[config.mk]
export PLATFORM = ihp-sg13g2
export DESIGN_NAME = fetch_sequencer
export DESIGN_NICKNAME = d
export VERILOG_FILES = /design/src/rtl/fetch_pkg.sv /design/src/rtl/sat_counter.sv /design/src/rtl/fetch_sequencer.sv
export SDC_FILE = /design/constraint.sdc
export NUM_CORES = 1
export LEC_CHECK = 0
export ABC_AREA = 1
export BUFFER_PORTS_ARGS = -buffer_cell sg13g2_buf_4
export CAP_MARGIN = 10
export CORE_UTILIZATION = 53
export CTS_BUF_LIST = sg13g2_buf_8
export DETAILED_ROUTE_END_ITERATION = 10
export GPL_ROUTABILITY_DRIVEN = 0
export PLACE_DENSITY = 0.88
export SLEW_MARGIN = 20
export SYNTH_ARGS = -nofsm -noshare
export SYNTH_HDL_FRONTEND = slang
export SYNTH_HIERARCHICAL = 1
export SYNTH_SLANG_ARGS = --single-unit
export TNS_END_PERCENT = 30
[constraint.sdc]
create_clock -name clk -period 2.8 [get_ports clk]
set_input_delay 0.42 -clock clk [delete_from_list [all_inputs] [get_ports clk]]
set_output_delay 0.42 -clock clk [all_outputs]
set_load 0.01 [all_outputs]
[src/rtl/fetch_pkg.sv]
// -----------------------------------------------------------------------------
// fetch_pkg
// Shared definitions for the fetch sequencer: FSM state encoding, the default
// terminator instruction and the instruction size in bytes, plus a helper that
// forces a byte address onto a word boundary.
// -----------------------------------------------------------------------------
package fetch_pkg;

    typedef enum logic [1:0] {
        IDLE  = 2'd0,
        FETCH = 2'd1,
        HALT  = 2'd2
    } state_e;

    localparam logic [31:0] HALT_WORD_DEFAULT = 32'h0000_0000;
    localparam int unsigned INSTR_BYTES       = 4;

    // Clear the byte-offset bits so the PC always names a whole word.
    function automatic logic [31:0] align_word(input logic [31:0] addr);
        return {addr[31:2], 2'b00};
    endfunction

endpackage

[src/rtl/sat_counter.sv]
// -----------------------------------------------------------------------------
// sat_counter
// Up-counter that sticks at its all-ones value instead of wrapping.
// Ports:
//   clk     in   rising-edge clock
//   reset   in   asynchronous active-high reset (count -> 0)
//   clr_i   in   synchronous clear, wins over inc_i
//   inc_i   in   add one unless already saturated
//   count_o out  current count (registered)
// -----------------------------------------------------------------------------
module sat_counter #(
    parameter int unsigned WIDTH = 16
) (
    input  logic             clk,
    input  logic             reset,
    input  logic             clr_i,
    input  logic             inc_i,
    output logic [WIDTH-1:0] count_o
);

    localparam logic [WIDTH-1:0] CNT_MAX  = {WIDTH{1'b1}};
    localparam logic [WIDTH-1:0] CNT_ZERO = {WIDTH{1'b0}};
    localparam logic [WIDTH-1:0] CNT_ONE  = {{(WIDTH-1){1'b0}}, 1'b1};

    logic [WIDTH-1:0] count_q;
    logic [WIDTH-1:0] count_d;

    // Next count: clear, saturating increment, or hold.
    always_comb begin
        count_d = count_q;
        if (clr_i) begin
            count_d = CNT_ZERO;
        end else if (inc_i && (count_q != CNT_MAX)) begin
            count_d = count_q + CNT_ONE;
        end else begin
            count_d = count_q;
        end
    end

    // Count register.
    always_ff @(posedge clk or posedge reset) begin
        if (reset) begin
            count_q <= CNT_ZERO;
        end else begin
            count_q <= count_d;
        end
    end

    assign count_o = count_q;

endmodule

[src/rtl/fetch_sequencer.sv]
// -----------------------------------------------------------------------------
// fetch_sequencer
// Owns the program counter, drives the instruction memory address and hands
// fetched words to decode over a valid/ready handshake. Handles backpressure,
// redirects, program termination (terminator word or end of memory) and
// counts delivered instructions.
// Ports:
//   clk, reset        clock; asynchronous active-high reset
//   start             pulse: begin fetching at RESET_PC (IDLE/HALT only)
//   imem_addr         byte address presented to instruction memory (= PC)
//   imem_instr        word returned combinationally for imem_addr
//   out_valid/ready   handshake towards decode
//   out_instr/out_pc  delivered instruction and its byte address
//   redirect_valid/pc one-cycle PC change request (FETCH/HALT only)
//   halted            high while in HALT
//   misalign          sticky: a redirect target had nonzero bits [1:0]
//   retired           saturating count of handshakes since start
// -----------------------------------------------------------------------------
module fetch_sequencer
    import fetch_pkg::*;
#(
    parameter logic [31:0] RESET_PC   = 32'h0000_0000,
    parameter int unsigned PROG_WORDS = 256,
    parameter logic [31:0] HALT_WORD  = HALT_WORD_DEFAULT
) (
    input  logic        clk,
    input  logic        reset,
    input  logic        start,
    output logic [31:0] imem_addr,
    input  logic [31:0] imem_instr,
    output logic        out_valid,
    input  logic        out_ready,
    output logic [31:0] out_instr,
    output logic [31:0] out_pc,
    input  logic        redirect_valid,
    input  logic [31:0] redirect_pc,
    output logic        halted,
    output logic        misalign,
    output logic [15:0] retired
);

    localparam logic [31:0] PC_LIMIT = 32'(PROG_WORDS * INSTR_BYTES);
    localparam logic [31:0] PC_STEP  = 32'(INSTR_BYTES);

    state_e      state_q;
    logic [31:0] pc_q;
    logic        out_valid_q;
    logic [31:0] out_instr_q;
    logic [31:0] out_pc_q;
    logic        halted_q;
    logic        misalign_q;

    logic        redirect_take;
    logic        start_take;
    logic        accept;
    logic        advance;
    logic        stop_fetch;

    // Request decoding in priority order: redirect beats start, and both only
    // apply in the states where they are meaningful.
    always_comb begin
        redirect_take = redirect_valid && (state_q != IDLE);
        start_take    = start && !redirect_take && (state_q != FETCH);
        accept        = out_valid_q && out_ready;
        advance       = (state_q == FETCH) && (!out_valid_q || out_ready);
        // The limit test runs on the PC itself, so an overrun is caught before
        // the PC could wrap past 2^32.
        stop_fetch    = (pc_q >= PC_LIMIT) || (imem_instr == HALT_WORD);
    end

    // Sequencer FSM with its registered outputs.
    always_ff @(posedge clk or posedge reset) begin
        if (reset) begin
            state_q     <= IDLE;
            pc_q        <= RESET_PC;
            out_valid_q <= 1'b0;
            out_instr_q <= 32'h0000_0000;
            out_pc_q    <= 32'h0000_0000;
            halted_q    <= 1'b0;
            misalign_q  <= 1'b0;
        end else if (redirect_take) begin
            // Whatever was held or in flight is dropped; the target word is
            // fetched on the following edge.
            state_q     <= FETCH;
            pc_q        <= align_word(redirect_pc);
            out_valid_q <= 1'b0;
            halted_q    <= 1'b0;
            if (redirect_pc[1:0] != 2'b00) begin
                misalign_q <= 1'b1;
            end else begin
                misalign_q <= misalign_q;
            end
        end else if (start_take) begin
            state_q     <= FETCH;
            pc_q        <= RESET_PC;
            out_valid_q <= 1'b0;
            halted_q    <= 1'b0;
            misalign_q  <= 1'b0;
        end else begin
            case (state_q)
                FETCH: begin
                    if (advance) begin
                        if (stop_fetch) begin
                            // The PC stays on the terminator / limit address.
                            state_q     <= HALT;
                            out_valid_q <= 1'b0;
                            halted_q    <= 1'b1;
                        end else begin
                            out_instr_q <= imem_instr;
                            out_pc_q    <= pc_q;
                            out_valid_q <= 1'b1;
                            pc_q        <= pc_q + PC_STEP;
                        end
                    end else begin
                        // Backpressure: output word and PC are frozen.
                        out_valid_q <= out_valid_q;
                    end
                end
                IDLE: begin
                    out_valid_q <= 1'b0;
                end
                HALT: begin
                    out_valid_q <= 1'b0;
                end
                default: begin
                    state_q     <= IDLE;
                    pc_q        <= RESET_PC;
                    out_valid_q <= 1'b0;
                    halted_q    <= 1'b0;
                end
            endcase
        end
    end

    // A handshake coinciding with a redirect still counts: decode took the word.
    sat_counter #(
        .WIDTH (16)
    ) u_retired (
        .clk     (clk),
        .reset   (reset),
        .clr_i   (start_take),
        .inc_i   (accept),
        .count_o (retired)
    );

    assign imem_addr = pc_q;
    assign out_valid = out_valid_q;
    assign out_instr = out_instr_q;
    assign out_pc    = out_pc_q;
    assign halted    = halted_q;
    assign misalign  = misalign_q;

endmodule

---- After elaboration in Yosys (flattened, before gate mapping) ----
Index checks and enable logic that the tools add are counted.
storage, ports and cells
  logic and storage cells ................. 69
  output and inout bits ................... 115
  flip-flop bits (word level) ............. 117
operators by class
  reductions and logical operators ........ 21
  add/subtract/negate cells ............... 2
  order comparisons ....................... 1
  bitwise logic cells ..................... 3
  eq/ne operators ......................... 9
  muxes and demuxes ....................... 25
operators by type and width
  kind                   count
  $mux 32                4
  $pmux 32 s2            1
  $add 32x3->32 const B  1
  $ge 32x11->1 const B   1
  $logic_not 32->1       1
  $mux 16                2
  $add 16x1->16 const B  1
  $ne 16x16->1 const B   1
  $mux 1                 12
  $ne 4x4->1 const B     3
  $mux 2                 4
  $reduce_bool 2->1      4
  $logic_and 1x1->1      6
  $reduce_and 3->1       2
  $reduce_and 5->1       1
  $ne 2x1->1 const B     2
  $pmux 2 s2             1
  $ne 3x1->1 const B     1
  $not 1->1              3
  $eq 2x1->1 const B     1
  $eq 2x2->1 const B     1
  $logic_not 1->1        2
  $logic_not 2->1        1
  $logic_or 1x1->1       2
  other kinds (3)        3

---- Depth between registers and ports, before layout ----
Gate-level depths: netlist (run 1).
  word-level depth ........................ 7
  mapped depth ............................ 12
  mapped depth without buffers ............ 12

---- By module ----
Netlist (run 1), hierarchy kept.
modules (own cells, without submodules)
  module           area each (um^2)  times used  sequential area each (um^2)  cells each
  fetch_sequencer  7772.8            1           4702.9                       470
  sat_counter      1689.2            1           783.8                        128

---- Worst setup path before layout (run 1) ----
Ideal clock, no wire load.
  path type ............................... register to register
  from .................................... register u_retired.count_q[0], in the netlist u_retired/count_o[0]
  to ...................................... register u_retired.count_q[14], in the netlist u_retired/count_o[14]
  path buffers ............................ 1
  path slack .............................. 1.171 ns
  stages on the path, launching flop included .. 13
  arrival time ............................ 1.509 ns
  library setup time ...................... 0.119 ns
  path through ............................ dfrbpq_1 > nand2_2 > nor3_2 > nand4_1 > nor3_2 > nand4_1 > nor3_2 > nand3_1 > nand2_2 > nand2_2 > buf_4 > nand2_1 > nand2_1
on the way
  longest elaborated chain between the ends .. 3
  elaborated cells between the ends (all ways) .. 6
RTL lines
  element                                        line                                  text
  from (decl)                                    sat_counter.sv:25                     logic [WIDTH-1:0] count_q;
  from (signal assigned)                         sat_counter.sv:45                     count_q <= count_d;
  $add 16x1->16 or $ne 16x16->1 (tied branches)  sat_counter.sv:34, sat_counter.sv:33
  $mux 16 or $logic_and 1x1->1 (tied branches)   sat_counter.sv:33                     end else if (inc_i && (count_q != CNT_MAX)) begin
  $mux 16 or $reduce_bool 2->1 (tied branches)   --
Several ways; a longest one is shown, not always the timed one. The select of a mux whose other input is x is not followed.
A chain may end at the register's enable or synchronous reset.

---- Worst setup path in the final report (run 1) ----
  from .................................... register u_retired.count_q[1], in the netlist u_retired/count_o[1]
  to ...................................... register u_retired.count_q[6], in the netlist u_retired/count_o[6]
Same word-level chain as after synthesis.

==> reports/results.txt, run 1 <==
The worst-path maximum fanout was 8. The final routed wirelength across all metal layers was 20380 um. The critical path goes through nand2_2 -> nor3_2 -> nand4_1 -> nor3_2 -> nand4_1 -> nor3_2 -> nand3_1 -> nand2_2 -> buf_1 -> buf_1 -> nand3_1 -> nand2_1. The first global-routing pass estimated 31850 um of wire. The average vias per placed instance was 5.618.

Register bit total from synthesis: 112. The logs give 245 for the number of DRC markers in iteration 0 and 0.23 ns for the latest clock arrival within the worst-skew pair. The setup slack of the worst register-to-register path is 0.64 ns. The number of antenna violations at the first check in global routing is 0, and the number of buffers inserted by post-CTS setup repair is 0. The mean instance size in the synthesized netlist was 15.82 sq um. Counting stages on the worst path, the most repeated cell is sg13g2_nor3_2. The hold violation total from the final report is 0. The library cells used most frequently in the layout, excluding fill and tap cells, are sg13g2_buf_4 (179), sg13g2_nand2_1 (132), sg13g2_dfrbpq_1 (112), sg13g2_inv_1 (91), sg13g2_o21ai_1 (76). Input and output buffers added on the ports amount to 179. The path class of the tightest hold or removal check is flop to flop.

The Metal4 global-route usage is 0, and the tightest hold margin is 0.2764 ns. For this run, the leading register cell type out of synthesis is sg13g2_dfrbpq_1. The number of endpoints failing setup at the final stage was 0.

On the final layout, the worst clock skew is 0.004794 ns. The post-layout net count is 892. The cell class contributing the biggest share of worst-path delay was simple AND/OR/NAND/NOR gates.

Data on the critical path arrives at its endpoint at 2.26 ns. Required arrival time at the worst endpoint: 2.90 ns. The final HPWL from detailed placement was 16910 um. After global routing, the most crowded layer is Metal2.

The core region is 17090 sq um. The clock net sink count was 112. The tools report the CTS H-tree depth as 4. After global routing the overflow that remains totals 0.

The share of the core filled with cells in the final layout is 0.7275. The run gives 17 as the largest net degree at the start of global routing. The final reports fail on max-fanout violations.

TritonCTS built the clock tree. The global-route Metal2 utilization is 0.2660. Final routed DRC violation total: 0. The worst setup path is captured at a flop. Share of layout cells above drive strength 1: 0.2594. The first-pass detailed-route iteration total is 5, and the global-route track usage on Metal3 is 0.1411. The average wire length per cell after detail routing was 24.82 um; the ratio of final minimum period to clock period was 0.7702. The post-route minimum period is 2.157 ns.

Setup repair after global routing left no endpoint under its margin. The area overhead of the layout relative to synthesis is 31.39%. The instance count of the mapped netlist came out at 598.

The design draws 4.591 mW. The floorplan step set the die width to 168.6 um. The run finished, with violations left. The die is 168.6 um tall.

In this run, CTS created clock tree buffers numbering 17. The highest-delay cell along the critical path was sg13g2_nand4_1. The headroom to the max-slew limit came out at 0.8679. After clock tree synthesis, the flow added hold-fix buffers numbering 0. At the pin with the least slew margin, the transition time is 0.3312 ns. Remaining antenna violation count after routing: 0. The commonest non-fill, non-tap cell in the layout is sg13g2_buf_4.

The number of global-route vias before repair was 4673; the max-slew violation total from the final report was 0. The achievable frequency is 463.7 MHz, and the clock slew seen by the registers of the worst setup and hold paths is 0.03 ns. The number of buffers and inverters on the critical path is 2.

The sequential fraction of the synthesis area was 0.5799. After clock tree synthesis, the repair step resized 0 gates. The logs give 0.09816 for the total routing resource utilization after global routing and 1 for the max-fanout violation count. The run gives 0 as the number of max-cap violations.

For this design the static power due to leakage is 393.1 nW. Dividing total power by cell area gives a power density of 369.3 nW/um^2. Cell area after synthesis: 9462 sq um.

For this design the top-level I/O count stands at 184. The start-to-end type of the worst setup path is flop to flop. In this run the deepest clock path goes through 2 buffers. In this run the core area contains 34 standard-cell rows.

The run gives 5.660 mV as the highest ir drop seen on vdd. The logs give 0 for the number of well taps and 4612 for the number of vias after detailed routing. For this run, the number of Yosys warnings is 4.

0 antenna diodes ended up in the layout. The floorplan step defined a die boundary enclosing 28430 sq um. The tree is rooted in a sg13g2_buf_8. The tools report the critical path launch point type as a flop. After synthesis, the netlist uses 23 different library cells. The final setup TNS was 0 ns; the stage delay of the slowest cell on the critical path was 0.25 ns. The starting utilization of the core area is 0.5537.
-- metal layers --
metal | wire [um] | share of wire | up-vias
Metal2 | 11530 | 0.57 | 2078
Metal4 | 570 | 0.028 | 5
Metal1 | - | - | 2407
Metal3 | 8239 | 0.40 | 122
Metal5 | 42 | 0.0021 | -
-- report_power, final --
part | internal, mW | switching, mW
Clock | 0.443 | 0.351
Combinational | 0.500 | 0.527
Sequential | 2.59 | 0.177
-- sequential cells by signal (all words and copies together) (netlist names) --
signal and flops:
misalign 1, state_q 2, imem_addr 30, out_pc 30, out_valid 1, out_instr 32
u_retired/count_o 16
-- cell usage after synthesis (2+ instances only) --
cell type	n	share of area
sg13g2_nand2_1	132	0.10
sg13g2_dfrbpq_1	112	0.58
sg13g2_inv_1	91	0.052
sg13g2_o21ai_1	76	0.073
sg13g2_nor2_1	58	0.044
sg13g2_nor2b_1	26	0.025
sg13g2_nand3_1	23	0.022
sg13g2_nor3_1	18	0.017
sg13g2_buf_8	13	0.032
sg13g2_a21oi_1	8	0.0077
sg13g2_buf_1	8	0.0061
sg13g2_nand2_2	7	0.0081
sg13g2_nand4_1	5	0.0058
sg13g2_nor2_2	4	0.0046
sg13g2_nor3_2	4	0.0069
sg13g2_buf_2	3	0.0029
sg13g2_nand2b_1	3	0.0029
sg13g2_a22oi_1	2	0.0023
-- layout make-up --
class                   count  area (sq um)
tie cells                   4         29.03
clock buffers              17         401.0
inverters                  93         513.5
flip-flops and latches    112          5487
multi-input cells         367          3048
fillers                   738          4656
repair buffers            228          2954
-- worst paths after layout --
path                                      start                    end  cells past startpoint
max in group asynchronous                 reset          out_instr[28]                      5
max reg2reg                u_retired/count_o[1]   u_retired/count_o[6]                     12
min                                  out_pc[10]             out_pc[10]                      1
min reg2reg                          out_pc[10]             out_pc[10]                      1
min in group asynchronous                 reset  u_retired/count_o[13]                      2
max                        u_retired/count_o[1]   u_retired/count_o[6]                     12
-- cell families (layout without fill, tap and decap cells) --
family,after synthesis,in the layout,share of synthesized area
other,1,4,0.0007670
buffers and inverters,118,338,0.09722
AOI/OAI and AO/OA,86,86,0.08283
and+or+nand+nor,281,281,0.2393
DFF,112,112,0.5799
-- metrics by stage --
step	instances	cell area, sq um	setup WS (ns)
finish	821	12430	0.6433
global route	821	12430	0.4632
CTS	821	12430	0.6806
detailed placement	804	12030	0.6968
global placement	804	12030	0.8894
floorplan	601	9484	0.5172
Note: power is estimated with default switching activity, not from simulation.
==> run 2: changes to the inputs <==
Settings changed: ABC_AREA 1 to 0, CORE_UTILIZATION 53 to 47, PLACE_DENSITY 0.88 to 0.83.
Clock period 2.8 ns to 1.86 ns, I/O delays scaled along.
==> run 2 against run 1 <==
The run still ends with max-fanout violations unresolved. Critical endpoint is now imem_addr[10]. Count of clock-buffer cells in the layout stayed put. Largest cell class unchanged. Wire length hardly changed. Hold slack worse by 0.047 ns. Clock power is 54% higher.
==> reports/results.txt, run 2 <==
Synthesis handed over a netlist of 434 instances. After detailed routing, the average wire length per cell comes to 30.98 um. The longest clock path from root to sink contains 2 buffers.

The number of max-cap violations was 0. For this design the static power due to leakage is 518.4 nW. Prior to clock tree synthesis, the placed netlist has a worst setup slack of 0.2102 ns.

The post-route minimum period was 1.636 ns. The achievable frequency was 611.2 MHz; the worst-path maximum fanout was 6. Along the worst hold path, the cell count comes to 3. Setup violations remaining at the end of the flow were counted as 0. The average vias per placed instance was 6.024.

Buffers added to address setup during post-CTS repair amount to 0. The startpoint of the worst register-to-register path is imem_addr[23]. Overall power consumption after layout is estimated at 6.289 mW. The number of filler cells placed in the layout came out at 882. STA classifies the critical path endpoint as a flop. For the latest clock arrival within the worst-skew pair, the log shows 0.23 ns. After the flow finishes, the layout carries non-filler instances totaling 658.

The logs give 0 for the max-slew violation total from the final report and 0 for the post-cts resize count. Summing all non-filler instances in the final layout gives an area of 12000 sq um. Across all setup checks in the final design, the least slack found is 0.2238 ns. For the starting utilization of the core area, the log shows 0.4773.

The clock slew seen by the registers of the worst setup and hold paths is 0.03 ns, and the share of the core filled with cells in the final layout is 0.6421. Clock tree synthesis found a total of 112 sinks. The register with the most flip-flops in the layout has 32 of them. The slew at the pin closest to its max-slew limit works out to 0.3504 ns.

The tools report the library cell used as clock root buffer as sg13g2_buf_8. Among all flip-flop cells after synthesis, the most frequent one is sg13g2_dfrbpq_1. The die is 172.7 um tall. The number of well taps is 0. Class of the most critical hold timing path: input port to flop.

The depth of the worst register-to-register path is 8. The total routing resource utilization after global routing came out at 0.09318. The run gives 0.2299 ns as the tightest hold margin. Clock tree synthesis inserted a total of 17 buffers. Registers take 5487 sq um.

After the first detailed-routing iteration, the DRC count stood at 242. The post-layout net count is 729. The run gives 36 as the row count. The path with the worst hold slack has its endpoint at imem_addr[18].

By startpoint and endpoint, the worst setup path is classified as flop to flop. In this run the register-to-register setup slack is 0.22 ns. At the worst endpoint, the required time is 1.97 ns. Critical path launch point type: a flop. Remaining antenna violation count after routing: 0.

TritonCTS built the clock tree. The share of layout cells above drive strength 1 works out to 0.3131. Commonest non-fill, non-tap cell in the layout: sg13g2_buf_4.

The most numerous cell in the Yosys netlist was sg13g2_dfrbpq_1. The routed design has 20380 um of wire. The clock tree synthesis step divided the H-tree into 4 levels. The mean instance size in the synthesized netlist is 20.54 sq um, and the count of input and output buffers is 179. The area overhead of the layout relative to synthesis is 34.53%, and the final routed DRC violation total is 0. The endpoint identified for the worst register-to-register timing path is imem_addr[10]. The tools report the max-fanout violation count as 1. The unique cell type count in the Yosys netlist came out at 29. The cell type contributing the most total cell area after synthesis was sg13g2_dfrbpq_1. After detailed placement, the design holds a cell count of 641. The headroom to the max-slew limit came out at 0.8602. On the final layout, the worst clock skew is 0.004100 ns. Summed over all failing endpoints, the final setup total negative slack is 0 ns. Once placement finished, the instance area stood at 11590 sq um. The top cell types in the final layout, fill and taps aside, are sg13g2_buf_4 (179), sg13g2_dfrbpq_1 (112), sg13g2_buf_1 (45), sg13g2_mux2_1 (43), sg13g2_inv_1 (32).

The register bit total from synthesis was 112. The aggregate global routing overflow came out at 0. For this run, the detailed router's first-pass iteration total came to 4. VDD sags by at most 6.151 mV.

The final reports fail on max-fanout violations. 184 I/O pins were placed. Largest net degree at the start of global routing: 17.

The number of antenna diodes in the final layout is 0. The number of antenna violations at the first check in global routing came out at 0. The flow ran to the end, but the final reports show violations. The run gives 0 as the hold violation total from the final report. Setup repair after global routing left no endpoint under its margin.

Detailed placement ended at an HPWL of 16780 um. The floorplan step defined a core boundary enclosing 18680 sq um. By area the synthesized netlist is led by sg13g2_dfrbpq_1 (62%), sg13g2_mux2_1 (8.8%), sg13g2_a22oi_1 (3.5%).

For the worst setup path, the data arrival time is 1.74 ns. The ratio of total power to cell area came out at 524.3 nW/um^2. The final route contains 3964 vias.

The number of global-route vias before repair is 4268. The tools report the worst hold path startpoint as redirect_pc[18]. The die is 172.7 um wide. The fraction of post-synthesis cell area in the top cell type by area is 0.6155. The ratio of final minimum period to clock period is 0.8797. The number of buffers inserted for hold repair after clock tree synthesis is 0, and the cell area after synthesis is 8916 sq um.

The full die area is 29840 sq um. The run gives 2930 sq um as the multi-input logic area. The first global-routing pass estimated 30900 um of wire.

During synthesis, Yosys emitted a total of 4 warnings. The sequential fraction of the synthesis area is 0.6155. In the synthesized netlist, the cells that appear most often are sg13g2_dfrbpq_1 (112), sg13g2_mux2_1 (43), sg13g2_inv_1 (33), sg13g2_nor2b_1 (30), sg13g2_a22oi_1 (29).
-- run 2: worst max path at each step --
stage | start | endpoint | slack (ns) | cells after the start
2_1_floorplan | reset | imem_addr[10] | 0.53 | 1
3_3_place_gp | imem_addr[23] | out_pc[20] | 0.25 | 7
3_5_place_dp | imem_instr[2] | out_pc[29] | 0.21 | 8
4_1_cts | imem_addr[24] | out_pc[29] | 0.22 | 7
5_1_grt | imem_addr[23] | out_pc[29] | 0.05 | 7
6_report | imem_addr[23] | imem_addr[10] | 0.22 | 8
-- run 2: cells by family after synthesis --
group,share of synthesized area
other cells,0.0008141
flops,0.6155
compound gates,0.06684
buf+inv,0.05516
mux,0.08752
simple gates,0.1742
-- run 2: metal layers --
| metal | global-route usage | up-vias | wire length (um) | share of wire |
|---|---|---|---|---|
| Metal5 | 0 | - | 31 | 0.0015 |
| Metal4 | 0 | 2 | 278 | 0.014 |
| Metal3 | 0.1369 | 72 | 8618 | 0.42 |
| Metal2 | 0.2480 | 1825 | 11450 | 0.56 |
| Metal1 | - | 2065 | - | - |
-- run 2: area by class of cell --
cell class / instances / area share
inverters: 33 / 0.01513
clock buffers: 17 / 0.03343
repair buffers: 227 / 0.2473
multi-input cells: 265 / 0.2443
flip-flops and latches: 112 / 0.4574
tie cells: 4 / 0.002420
-- run 2: report_power, final --
part	internal (mW)	total (mW)	switching, mW
combinational	0.582	1.12	0.533
clock	0.667	1.22	0.548
sequential	3.73	3.96	0.232
total	4.97	6.29	1.31
-- run 2: worst max-delay path, stage by stage (launching register included) --
cell	delay [ns]
sg13g2_dfrbpq_1	0.19
sg13g2_nor4_1	0.21
sg13g2_nand4_1	0.21
sg13g2_buf_1	0.13
sg13g2_nor3_1	0.20
sg13g2_and2_1	0.22
sg13g2_buf_1	0.14
sg13g2_nand4_1	0.14
sg13g2_nand2_1	0.07
==> run 3: changes to the inputs <==
Settings changed: CORE_UTILIZATION 47 to 46, CTS_BUF_LIST sg13g2_buf_8 to default, PLACE_DENSITY 0.83 to 0.82.
Clock period 1.86 ns to 1.4 ns, I/O delays scaled along.
==> run 3 against run 2 <==
The flow still finishes with violations (max-fanout violations). Clock skew about the same. Utilization increased by 4.3 points. Clock power increased by 110%. Count of clock-buffer cells in the layout unchanged. Combinational power increased by 46%. Die area increased by 1.7%. Flip-flop and latch count unchanged. Wire length increased by 5.0%. Sequential power increased by 32%. Critical path type unchanged. Highest routed layer unchanged.
==> reports/results.txt, run 3 (synthesized netlist as in run 2, its figures left out) <==
In this run the tool buffered the top-level ports with 179 buffer cells. TritonCTS created 17 clock buffers. For the number of buffers inserted for hold repair after clock tree synthesis, the log shows 0.

At the pin with the least slew margin, the transition time is 0.2730 ns. In this run the core area contains 36 standard-cell rows. The tools report the number of global-route vias before repair as 4292.

The die height was 174.2 um. STA classifies the critical path endpoint as a flop. The critical path is of the flop to flop type. The longest clock path from root to sink contains 2 buffers.

The logs give 208 for the number of DRC markers in iteration 0 and 0 for the number of endpoints failing setup at the final stage. The commonest non-fill, non-tap cell in the layout was sg13g2_buf_4. Setup slack on the critical path of the routed design comes to 0.001067 ns.

The worst-path maximum fanout was 4. Across all register-to-register paths, the minimum setup slack is 0.001 ns. In the final layout, flip-flops and latches occupy 5487 sq um. At the later pin of the worst-skew pair, clock insertion delay measures 0.29 ns. The first-pass detailed-route iteration total is 4, and the global-route wire length before repair is 31710 um. The ratio of final minimum period to clock period is 0.9992, and the largest net degree at the start of global routing is 17. The die covers 30350 sq um. The final HPWL from detailed placement is 17370 um.

The total area inside the core boundary comes to 18880 sq um. Share of layout cells above drive strength 1: 0.3277. Clock tree synthesis selected as its root buffer the cell sg13g2_buf_8. The max-fanout violation count is 1. The register with the most flip-flops in the layout has 32 of them. The flow ran to the end, but the final reports show violations.

The post-route minimum period works out to 1.399 ns. Max-cap violations in this run came to 0. The combinational group share of total power came out at 0.174.

STA classifies the critical path startpoint as a flop. The starting utilization of the core area is 0.4723. The remaining antenna violation count after routing came out at 0.

For this run the aggregate overflow at the end of global routing stands at 0. The number of antenna violations at the first check in global routing was 0; the tightest hold margin was 0.09536 ns. The switching power as a share of total power came out at 0.2021. The area overhead of the layout relative to synthesis was 45.10%. Setup repair after global routing could not meet its margin everywhere. The pre-CTS worst setup slack is -0.1126 ns, and the proportion of power drawn by flip-flops and latches is 0.555.

Clock-pin slew was measured on the worst setup and hold paths at 0.03 ns. The internal power of the cells totals 7.511 mW. The tools report the net switching power as 1.903 mW. The path class of the tightest hold or removal check is input port to flop. STA puts the critical path data required time at 1.57 ns.

TritonCTS built the clock tree. Static timing analysis puts the maximum clock frequency at 714.8 MHz. The run gives 0.09285 as the total routing resource utilization after global routing. The tools report the hold violation total from the final report as 0. The leakage power of the design is 497.0 nW, and the average vias per placed instance is 6.064. The die is 174.2 um wide.

The max-slew violation total from the final report is 0. The checks that failed: max-fanout violations. Final instance area: 12940 sq um. After routing, the total negative slack on setup checks comes to 0 ns. The clock share of power is 0.271. For this design, the sink count on the clock tree is 112.

For the number of I/O pins, the log shows 184. VDD sags by at most 8.470 mV. The run gives 776 as the post-layout net count. For the share of the core filled with cells in the final layout, the log shows 0.6853.

For this run, design rule violations remaining after detail routing come to 0. The placed instances occupy a cell area of 11960 sq um. The tools report the data arrival time of the worst path as 1.57 ns. The run gives 4275 as the number of vias after detailed routing. The flow inserted 0 tap cells.

The final layout contains routed wiring with a total length of 21400 um. Leaving out fill and tap cells, the most frequent cells in the layout are sg13g2_buf_4 (181), sg13g2_dfrbpq_1 (112), sg13g2_buf_1 (71), sg13g2_mux2_1 (43), sg13g2_inv_1 (32). Dividing the detail-routed wire length by the instance count gives 30.36 um. The CTS H-tree depth is 4.

For the final database, setup skew stands at 0.003708 ns. The headroom to the max-slew limit is 0.8911. Fill cells in the final layout number 820. Summing all multi-input logic gate instances after layout gives 2952 sq um. The ratio of total power to cell area is 727.7 nW/um^2, and the antenna diode instance count is 0.
-- run 3: area by class of cell --
cell class	instances	area share
Tie cell	4	0.002244
Clock buffer	17	0.05792
Multi-Input combinational cell	265	0.2282
Inverter	33	0.01403
Timing Repair Buffer	274	0.2735
Sequential cell	112	0.4241
-- run 3: through the flow --
step,std cells,total power [mW]
6_report,705,9.414
5_1_grt,705,9.760
4_1_cts,702,9.446
3_5_place_dp,680,6.877
3_3_place_gp,680,6.809
2_1_floorplan,437,5.839
-- run 3: worst max-delay path, stage by stage, from the launching register on --
cell and delay, ns:
sg13g2_dfrbpq_1 0.18, sg13g2_nor4_2 0.17, sg13g2_nand4_1 0.19, sg13g2_nor2_1 0.11
sg13g2_and4_2 0.28, sg13g2_buf_8 0.11, sg13g2_buf_2 0.08, sg13g2_mux2_1 0.16
-- run 3: worst paths after layout --
path | start | end | depth (start not counted)
max | imem_addr[14] | out_instr[26] | 7
min | redirect_pc[18] | imem_addr[18] | 3
max reg2reg | imem_addr[14] | out_instr[26] | 7
min reg2reg | out_pc[16] | out_pc[16] | 1
max in group asynchronous | reset | out_instr[12] | 4
min in group asynchronous | reset | out_pc[3] | 2
-- run 3: power groups by stage --
stage / Sequential (mW) / Combinational, mW / Clock, mW
detailed placement: 5.25 / 1.62 / 0
global route: 5.26 / 1.79 / 2.71
finish: 5.22 / 1.64 / 2.56
CTS: 5.21 / 1.63 / 2.60
global placement: 5.22 / 1.58 / 0
floorplan: 5.29 / 0.549 / 0
-- run 3: metal layers --
metal | vias to the layer above | track usage | routed length, um
Metal5 | - | 0 | 4
Metal4 | 4 | 0.0002985 | 475
Metal3 | 91 | 0.1372 | 8834
Metal2 | 2017 | 0.2471 | 12090
Metal1 | 2163 | - | -
-- run 3: what timing repair did --
action,in CTS,in global routing
pin swaps,3,6
gates resized for setup,2,21
endpoints found under the setup margin,18,75
setup buffers,5,4
